===== src/rtl/weighted_sched.sv =====
// Weighted scheduler: collects one AUL result per channel, then issues the four operands
// plus the current weight to a fixed-latency datapath and buffers its results in issue order.
module weighted_sched #(
  parameter int FIFO_DEPTH = 4,
  parameter int DP_LATENCY = 5
) (
  input  logic        clk,
  input  logic        rst,
  input  logic        run,
  input  logic        cfg_we,
  input  logic [15:0] cfg_mu,
  input  logic [3:0]  ch_valid,
  output logic [3:0]  ch_ready,
  input  logic [15:0] ch_data0,
  input  logic [15:0] ch_data1,
  input  logic [15:0] ch_data2,
  input  logic [15:0] ch_data3,
  output logic        dp_enable,
  output logic [15:0] dp_data1,
  output logic [15:0] dp_data2,
  output logic [15:0] dp_data3,
  output logic [15:0] dp_data4,
  output logic [15:0] dp_mu,
  input  logic        dp_valid,
  input  logic [15:0] dp_result,
  output logic        res_valid,
  input  logic        res_ready,
  output logic [15:0] res_data,
  output logic        busy,
  output logic        err,
  output logic [1:0]  dbg_state
);

  localparam int AW       = $clog2(FIFO_DEPTH);
  localparam int CW       = $clog2(FIFO_DEPTH + 1);
  localparam int MAX_INFL = (DP_LATENCY < FIFO_DEPTH) ? DP_LATENCY : FIFO_DEPTH;
  localparam int IW       = $clog2(MAX_INFL + 1);

  typedef enum logic [1:0] {
    S_IDLE   = 2'd0,
    S_GATHER = 2'd1,
    S_STALL  = 2'd2
  } state_e;

  logic              rst_sync_q;
  logic [3:0]        full_q;
  logic [15:0]       slot_q [4];
  logic [15:0]       ch_data [4];
  logic [15:0]       mu_q;
  logic [IW-1:0]     inflight_q;
  logic [CW-1:0]     count_q;
  logic [AW-1:0]     wr_q;
  logic [AW-1:0]     rd_q;
  logic [15:0]       mem_q [FIFO_DEPTH];
  logic              err_q;
  state_e            state_q;
  state_e            state_d;
  logic              all_full;
  logic              credit_ok;
  logic              issue;
  logic              push;
  logic              pop;
  logic [3:0]        accept;

  // Reset asserts immediately but releases on a clock edge; ready rises on the first
  // edge after release so the first active edge sees clean state everywhere.
  always_ff @(posedge clk or negedge rst) begin
    if (!rst) rst_sync_q <= 1'b0;
    else      rst_sync_q <= 1'b1;
  end

  assign ch_data[0] = ch_data0;
  assign ch_data[1] = ch_data1;
  assign ch_data[2] = ch_data2;
  assign ch_data[3] = ch_data3;

  // Handshakes: a beat transfers on the rising edge where valid and ready are both high;
  // ready never depends on valid, and res_valid stays high until the head is popped.
  assign ch_ready  = ~full_q & {4{rst_sync_q}};
  assign accept    = ch_valid & ch_ready;
  assign all_full  = &full_q;
  assign credit_ok = (int'(inflight_q) + int'(count_q)) < FIFO_DEPTH;
  assign issue     = run & all_full & credit_ok;
  assign push      = dp_valid & (inflight_q != '0);
  assign pop       = res_valid & res_ready;

  assign dp_enable = issue;
  assign dp_data1  = issue ? slot_q[0] : '0;
  assign dp_data2  = issue ? slot_q[1] : '0;
  assign dp_data3  = issue ? slot_q[2] : '0;
  assign dp_data4  = issue ? slot_q[3] : '0;
  assign dp_mu     = issue ? mu_q : '0;

  assign res_valid = (count_q != '0);
  assign res_data  = res_valid ? mem_q[rd_q] : '0;
  assign busy      = (|full_q) | (inflight_q != '0) | (count_q != '0);
  assign err       = err_q;
  assign dbg_state = state_q;

  always_ff @(posedge clk or negedge rst_sync_q) begin
    if (!rst_sync_q) begin
      full_q <= '0;
      for (int k = 0; k < 4; k++) slot_q[k] <= '0;
    end else begin
      for (int k = 0; k < 4; k++) begin
        if (issue) begin
          full_q[k] <= 1'b0;
        end else if (accept[k]) begin
          full_q[k] <= 1'b1;
          slot_q[k] <= ch_data[k];
        end
      end
    end
  end

  // The issue stage reads mu_q, so a same-cycle write only affects later issues.
  always_ff @(posedge clk or negedge rst_sync_q) begin
    if (!rst_sync_q) begin
      mu_q       <= '0;
      inflight_q <= '0;
      err_q      <= 1'b0;
    end else begin
      if (cfg_we) mu_q <= cfg_mu;
      case ({issue, push})
        2'b10:   inflight_q <= inflight_q + IW'(1);
        2'b01:   inflight_q <= inflight_q - IW'(1);
        default: inflight_q <= inflight_q;
      endcase
      if (dp_valid && (inflight_q == '0)) err_q <= 1'b1;
    end
  end

  always_ff @(posedge clk or negedge rst_sync_q) begin
    if (!rst_sync_q) begin
      wr_q    <= '0;
      rd_q    <= '0;
      count_q <= '0;
      for (int i = 0; i < FIFO_DEPTH; i++) mem_q[i] <= '0;
    end else begin
      if (push) begin
        mem_q[wr_q] <= dp_result;
        wr_q        <= wr_q + AW'(1);
      end
      if (pop) rd_q <= rd_q + AW'(1);
      case ({push, pop})
        2'b10:   count_q <= count_q + CW'(1);
        2'b01:   count_q <= count_q - CW'(1);
        default: count_q <= count_q;
      endcase
    end
  end

  always_ff @(posedge clk or negedge rst_sync_q) begin
    if (!rst_sync_q) state_q <= S_IDLE;
    else             state_q <= state_d;
  end

  always_comb begin
    state_d = state_q;
    if (!run) begin
      state_d = S_IDLE;
    end else begin
      case (state_q)
        S_IDLE:   state_d = S_GATHER;
        S_GATHER: if (all_full && !credit_ok) state_d = S_STALL;
        S_STALL:  if (credit_ok) state_d = S_GATHER;
        default:  state_d = S_IDLE;
      endcase
    end
  end

endmodule


===== config.mk =====
export PLATFORM = asap7
export DESIGN_NAME = weighted_sched
export DESIGN_NICKNAME = d
export VERILOG_FILES = /design/src/rtl/weighted_sched.sv
export SDC_FILE = /design/constraint.sdc
export NUM_CORES = 1
export LEC_CHECK = 0
export BUFFER_PORTS_ARGS = -buffer_cell BUFx3_ASAP7_75t_R
export CAP_MARGIN = 25
export CORE_UTILIZATION = 56
export CORNER = TC
export CTS_BUF_LIST = BUFx4_ASAP7_75t_R BUFx8_ASAP7_75t_R
export DETAILED_ROUTE_END_ITERATION = 10
export PLACE_DENSITY = 0.93
export SLEW_MARGIN = 5
export SYNTH_ARGS = -nofsm -noshare
export SYNTH_HDL_FRONTEND = slang
export SYNTH_SLANG_ARGS = --single-unit

===== constraint.sdc =====
# times in ps, capacitances in fF
create_clock -name clk -period 680 [get_ports clk]
set_clock_uncertainty 10 [all_clocks]
set_input_delay 102 -clock clk [delete_from_list [all_inputs] [get_ports clk]]
set_output_delay 102 -clock clk [all_outputs]
set_load 10 [all_outputs]

Word-level counts from Yosys, hierarchy flattened
Index checks and enable logic that the tools add are counted.
{"block": "totals", "output_inout_bits": 106, "ff_bits": 162, "wordCells": 98}
{"block": "op_classes", "magnitude_cmp": 4, "n_eq_ne": 8, "bitwise_logic": 12, "muxes": 26, "n_addsub": 7, "n_reduce_logical": 21}
{"operator": "$mux 16", "n": 9}
{"operator": "$bwmux 64", "n": 1}
{"operator": "$bmux 16 s2", "n": 1}
{"operator": "$demux 16 s2", "n": 1}
{"operator": "$pmux 3 s2", "n": 2}
{"operator": "$reduce_bool 2->1", "n": 6}
{"operator": "$reduce_and 2->1", "n": 5}
{"operator": "$and 4x4->4", "n": 2}
{"operator": "$mux 1", "n": 8}
{"operator": "$add 3x1->3 const B", "n": 2}
{"operator": "$eq 2x1->1 const B", "n": 3}
{"operator": "$eq 2x2->1 const B", "n": 3}
{"operator": "$ge 3x3->1 const B", "n": 2}
{"operator": "$mux 2", "n": 3}
{"operator": "$ne 3x3->1 const B", "n": 2}
{"operator": "$not 2->3", "n": 2}
{"operator": "$pmux 2 s3", "n": 1}
{"operator": "$reduce_bool 3->1", "n": 2}
{"operator": "$sub 3x1->3 const B", "n": 2}
{"operator": "$add 2x1->2 const B", "n": 2}
{"operator": "$add 3x3->4", "n": 1}
{"operator": "$and 1x1->1", "n": 4}
{"operator": "$lt 4x3->1 const B", "n": 1}
{"operator": "$not 4->4", "n": 1}
{"operator": "other kinds (9)", "n": 12}

Longest topological paths before layout
{"block": "depth", "ltp_word": 7, "mapped_depth": 8, "ltp_nobuf": 5}

Worst setup path before layout
OpenSTA, ideal clock, no wires.
{"block": "synth_timing", "path_kind": "reg-to-reg", "start": "reg rst_sync_q", "end": "reg slot_q[18] (netlist name)", "stages_incl_launch_ff": 7, "arrival_ps": 494.6, "setup_slack_ps": 166.8, "synth_period_minus_slack_ps": 513.2, "t_required_ps": 661.4, "cell_sequence": "DFFASRHQNx1 INVx2 AND3x1 BUFx2 BUFx2 NOR2x1 AO21x1"}
{"block": "synth_via", "elab_chain_len": 3}
{"item": "from (decl)", "line_no": "45", "rtl": "logic rst_sync_q;"}
{"item": "from (signal assigned)", "line_no": "68", "rtl": "if (!rst) rst_sync_q <= 1'b0;"}
{"item": "from (signal assigned)", "line_no": "69", "rtl": "else rst_sync_q <= 1'b1;"}
{"item": "$and 4x4->4", "line_no": "79", "rtl": "assign ch_ready = ~full_q & {4{rst_sync_q}};"}
{"item": "$and 4x4->4", "line_no": "80", "rtl": "assign accept = ch_valid & ch_ready;"}
{"item": "$reduce_and 2->1 (no line)"}
{"item": "to (signal, indexed assignment)", "line_no": "110", "rtl": "slot_q[k] <= ch_data[k];"}
{"item": "to (decl)", "line_no": "47", "rtl": "logic [15:0] slot_q [4];"}
No other way between the ends.
A chain may end at the register's enable or synchronous reset.

Worst setup path after layout
{"block": "layout_timing", "start": "reg count_q[1]", "end": "out dp_data2[6]"}
{"block": "layout_via", "elab_chain_len": 4}
{"item": "from (decl)", "line_no": "51", "rtl": "logic [CW-1:0] count_q;"}
{"item": "from (signal assigned)", "line_no": "146", "rtl": "2'b10: count_q <= count_q + CW'(1);"}
{"item": "from (signal assigned)", "line_no": "147", "rtl": "2'b01: count_q <= count_q - CW'(1);"}
{"item": "from (signal assigned)", "line_no": "148", "rtl": "default: count_q <= count_q;"}
{"item": "$add 3x3->4", "line_no": "82", "rtl": "assign credit_ok = (int'(inflight_q) + int'(count_q)) < FIFO_DEPTH;"}
{"item": "$lt 4x3->1", "line_no": "82"}
{"item": "$and 1x1->1", "line_no": "83", "rtl": "assign issue = run & all_full & credit_ok;"}
{"item": "$mux 16", "line_no": "89", "rtl": "assign dp_data2 = issue ? slot_q[1] : '0;"}
{"item": "to (decl)", "line_no": "20", "rtl": "output logic [15:0] dp_data2,"}
No other way between the ends.

==> results.md <==
- DRT Pass-1 Iters: 4
- Diodes inserted: 0
- Sequential-to-total area share from yosys stat: 0.5247
- Worst-path clk slew: 19 ps
- CP max FO: 40
- Slew of the pin with the lowest slew margin: 280.6 ps
- Arrival time worst endpoint: 453 ps
- Final setup fails: 0
- Synth area leader: DFFASRHQNx1
- Unrepaired setup endpoints after global routing: false
- Post-synthesis adder-cell area fraction: 0
- Clock Sinks: 162
- Vias in the first global route: 7495
- CTS tree: done
- Flop2flop setup slack: 238 ps
- Die width: 16.46 microns
- Synth top area cells: DFFASRHQNx1, NOR2x1, AO21x1
- Synth warn: 1
- IO Port Bufs: 211
- Num ports: 212
- Slew headroom: 0.1231
- Gate Count Post-Synth: 779
- Synthesis-to-layout area growth: 25.38%
- Die H: 16.46 microns
- Dpl cells: 1210
- Layout Cells excl Fill: 1243
- Synth Flop Type: DFFASRHQNx1
- Worst Setup End Kind: primary output
- Xor/xnor share of the synthesized area: 0.01233
- Fmax: 1768 MHz
- GRT Overall Usage: 0.1039
- Top cell type's share of synthesized area: 0.5247
- Filler cells: 1022
- CTS max path bufs: 2
- Crit Path Category: reg -> out
- PwrDens: 10340 mW/mm^2
- Largest family of logic cells by synthesized area: simple AND/OR/NAND/NOR gates
- Synth Cell Area: 117.0 sq um
- Post-route clock period utilization: 0.8316
- Status: finished, final reports clean
- Count of pins over their slew limit: 0
- Vias/cell: 6.497
- Root Driver: BUFx4
- Wire length per cell: 1.860 microns
- Required time worst endpoint: 568 ps
- Register bit count reported by yosys: 162
- Final hold violation count: 0
- GRT overflow: 0
- H-tree depth: 4
- Tmin final: 565.5 ps
- Post-DP Area: 141.4 sq um
- Fraction of layout cells with a size suffix above 1: 0.3166
- Later-pin clock latency in the skew report: 80 ps
- Multi-input logic area: 48.42 sq um
- DP HPWL: 1.644 mm
- Die ar.: 270.8 sq um
- Site Rows: 53
- Simple-Gate Fraction of Synth Area: 0.2307
- Setup TNS: 0 ps
- Core area: 206.3 sq um
- Total wire length: 2.312 mm
- Antenna Nets Post-Route: 0
- DRC Markers: 0
- Area fraction in compound gates after synthesis: 0.1707
- Drt initial violations: 290
- P_leak: 103.3 nW
- Largest net degree at the start of global routing: 74
- Ys async rst share: 1.000
- Synth Area per Inst: 0.1502 sq um
- Register Area: 61.41 sq um
- CTS Buf Count: 17
- Post-synth cell types: 30
- Post-route cell area: 146.7 sq um
- Post-layout nets: 1230
- Power Total: 0.001517 W
- Min-Delay Path Class: in -> async
- Startpoint types: register
- Max Cap Violations: 0
- First-pass GRT wire length: 3.645 mm
- Peak VDD IR: 0.002833 V
- Initial Util: 0.5672
- DR vias: 8076
- Final GP Congestion: 0.5611
-- Yosys cell counts (2+ instances only) --
| master | n |
|---|---|
| NOR2x1 | 193 |
| BUFx2 | 35 |
| BUFx3 | 7 |
| NAND3x1 | 3 |
| OA21x2 | 52 |
| INVx1 | 44 |
| BUFx4f | 7 |
| INVx2 | 2 |
| AO21x1 | 118 |
| XNOR2x2 | 9 |
| AND3x4 | 2 |
| AND2x2 | 6 |
| NAND2x1 | 69 |
| OA211x2 | 32 |
| DFFASRHQNx1 | 162 |
| BUFx6f | 6 |
| OR3x1 | 6 |
| AND3x1 | 13 |
| OAI21x1 | 2 |
-- sequential cells by signal (all words and copies together), names as in the netlist --
| register | cells |
|---|---|
| count_q | 3 |
| full_q | 4 |
| mem_q | 64 |
| inflight_q | 3 |
| mu_q | 16 |
| slot_q | 64 |
| dbg_state | 2 |
| rst_sync_q | 1 |
| wr_q | 2 |
| rd_q | 2 |
| err | 1 |
-- power breakdown --
part / leakage (nW) / total [W] / switching [W] / internal [W]
clock: 5.82 / 0.000213 / 0.000117 / 0.0000952
combinational: 68.7 / 0.000710 / 0.000382 / 0.000328
sequential: 28.7 / 0.000595 / 0.000136 / 0.000459
-- cell usage in the layout (no fill, tap or decap), types with 3 or more instances in the layout --
cell          synthesis  layout
TIEHIx1               1     163
OR3x1                 6       6
AO21x1              118     118
BUFx3                 7     217
NAND2x1              69      69
OA21x2               52      52
NAND3x1               3       3
NOR2x1              193     193
INVx5                 0       7
XNOR2x2               9       9
DFFASRHQNx1         162     162
AND2x2                6       6
BUFx8                 0      16
OA211x2              32      32
AND3x1               13      13
INVx1                44      44
CKINVDCx5p33          0       3
-- kinds of logic after synthesis --
family / after synthesis
flip-flops: 162
AO/OA/AOI/OAI: 206
other: 1
buffers and inverters: 102
AND/OR/NAND/NOR: 299
XOR/XNOR: 9
-- per-layer routing --
layer | vias to the layer above | track usage | wire length [microns]
M4 | 140 | 0.03885 | 276
M1 | 3045 | - | -
M5 | 0 | 0.03708 | 151
M2 | 4309 | 0.2334 | 766
M3 | 582 | 0.2051 | 1118
M6 | 0 | 0 | 0
M7 | - | 0 | 0
-- worst paths after layout --
path | startpoint | end | cells after the start
max | count_q[1] | dp_data2[6] | 5
min | rst | rst_sync_q | 2
max in group asynchronous | rst_sync_q | slot_q[20] | 3
min in group clk | ch_data3[11] | slot_q[11] | 2
max reg2reg | rst_sync_q | slot_q[18] | 4
min reg2reg | rst_sync_q | mu_q[8] | 1
-- cell type report --
cell class              count  share of cell area
clock buffers              17             0.01977
multi-input cells         514              0.3300
tie cells                 163             0.04859
clock inverters            15             0.01610
well taps                 106             0.02107
flip-flops and latches    162              0.4185
inverters                  46             0.01411
repair buffers            220              0.1319
-- what timing repair did --
item | 4_1_cts | 5_1_grt
hold buffers | 1 | 0
resized for setup | 0 | 0
endpoints found under the hold margin | 1 | 0
setup buffers | 0 | 0
endpoints found under the setup margin | 0 | 0
-- per-stage QoR --
step / utilization / setup WS [ps] / hold slack [ps]
after floorplan: - / 166.8 / 58.41
after global placement: 0.6853 / 209.0 / 57.60
after detailed placement: 0.6853 / 205.8 / 60.31
after CTS: 0.7112 / 122.6 / 9.985
after global routing: 0.7112 / 99.30 / 6.660
final: 0.7112 / 114.5 / 12.68
-- critical path, stage by stage (launching register included) --
cell and delay, ps:
DFFASRHQNx1 92, OAI22x1 36, AO211x2 103, BUFx6f 58, NOR2x1 24, BUFx3 34
Note: power is estimated with default switching activity, not from simulation.
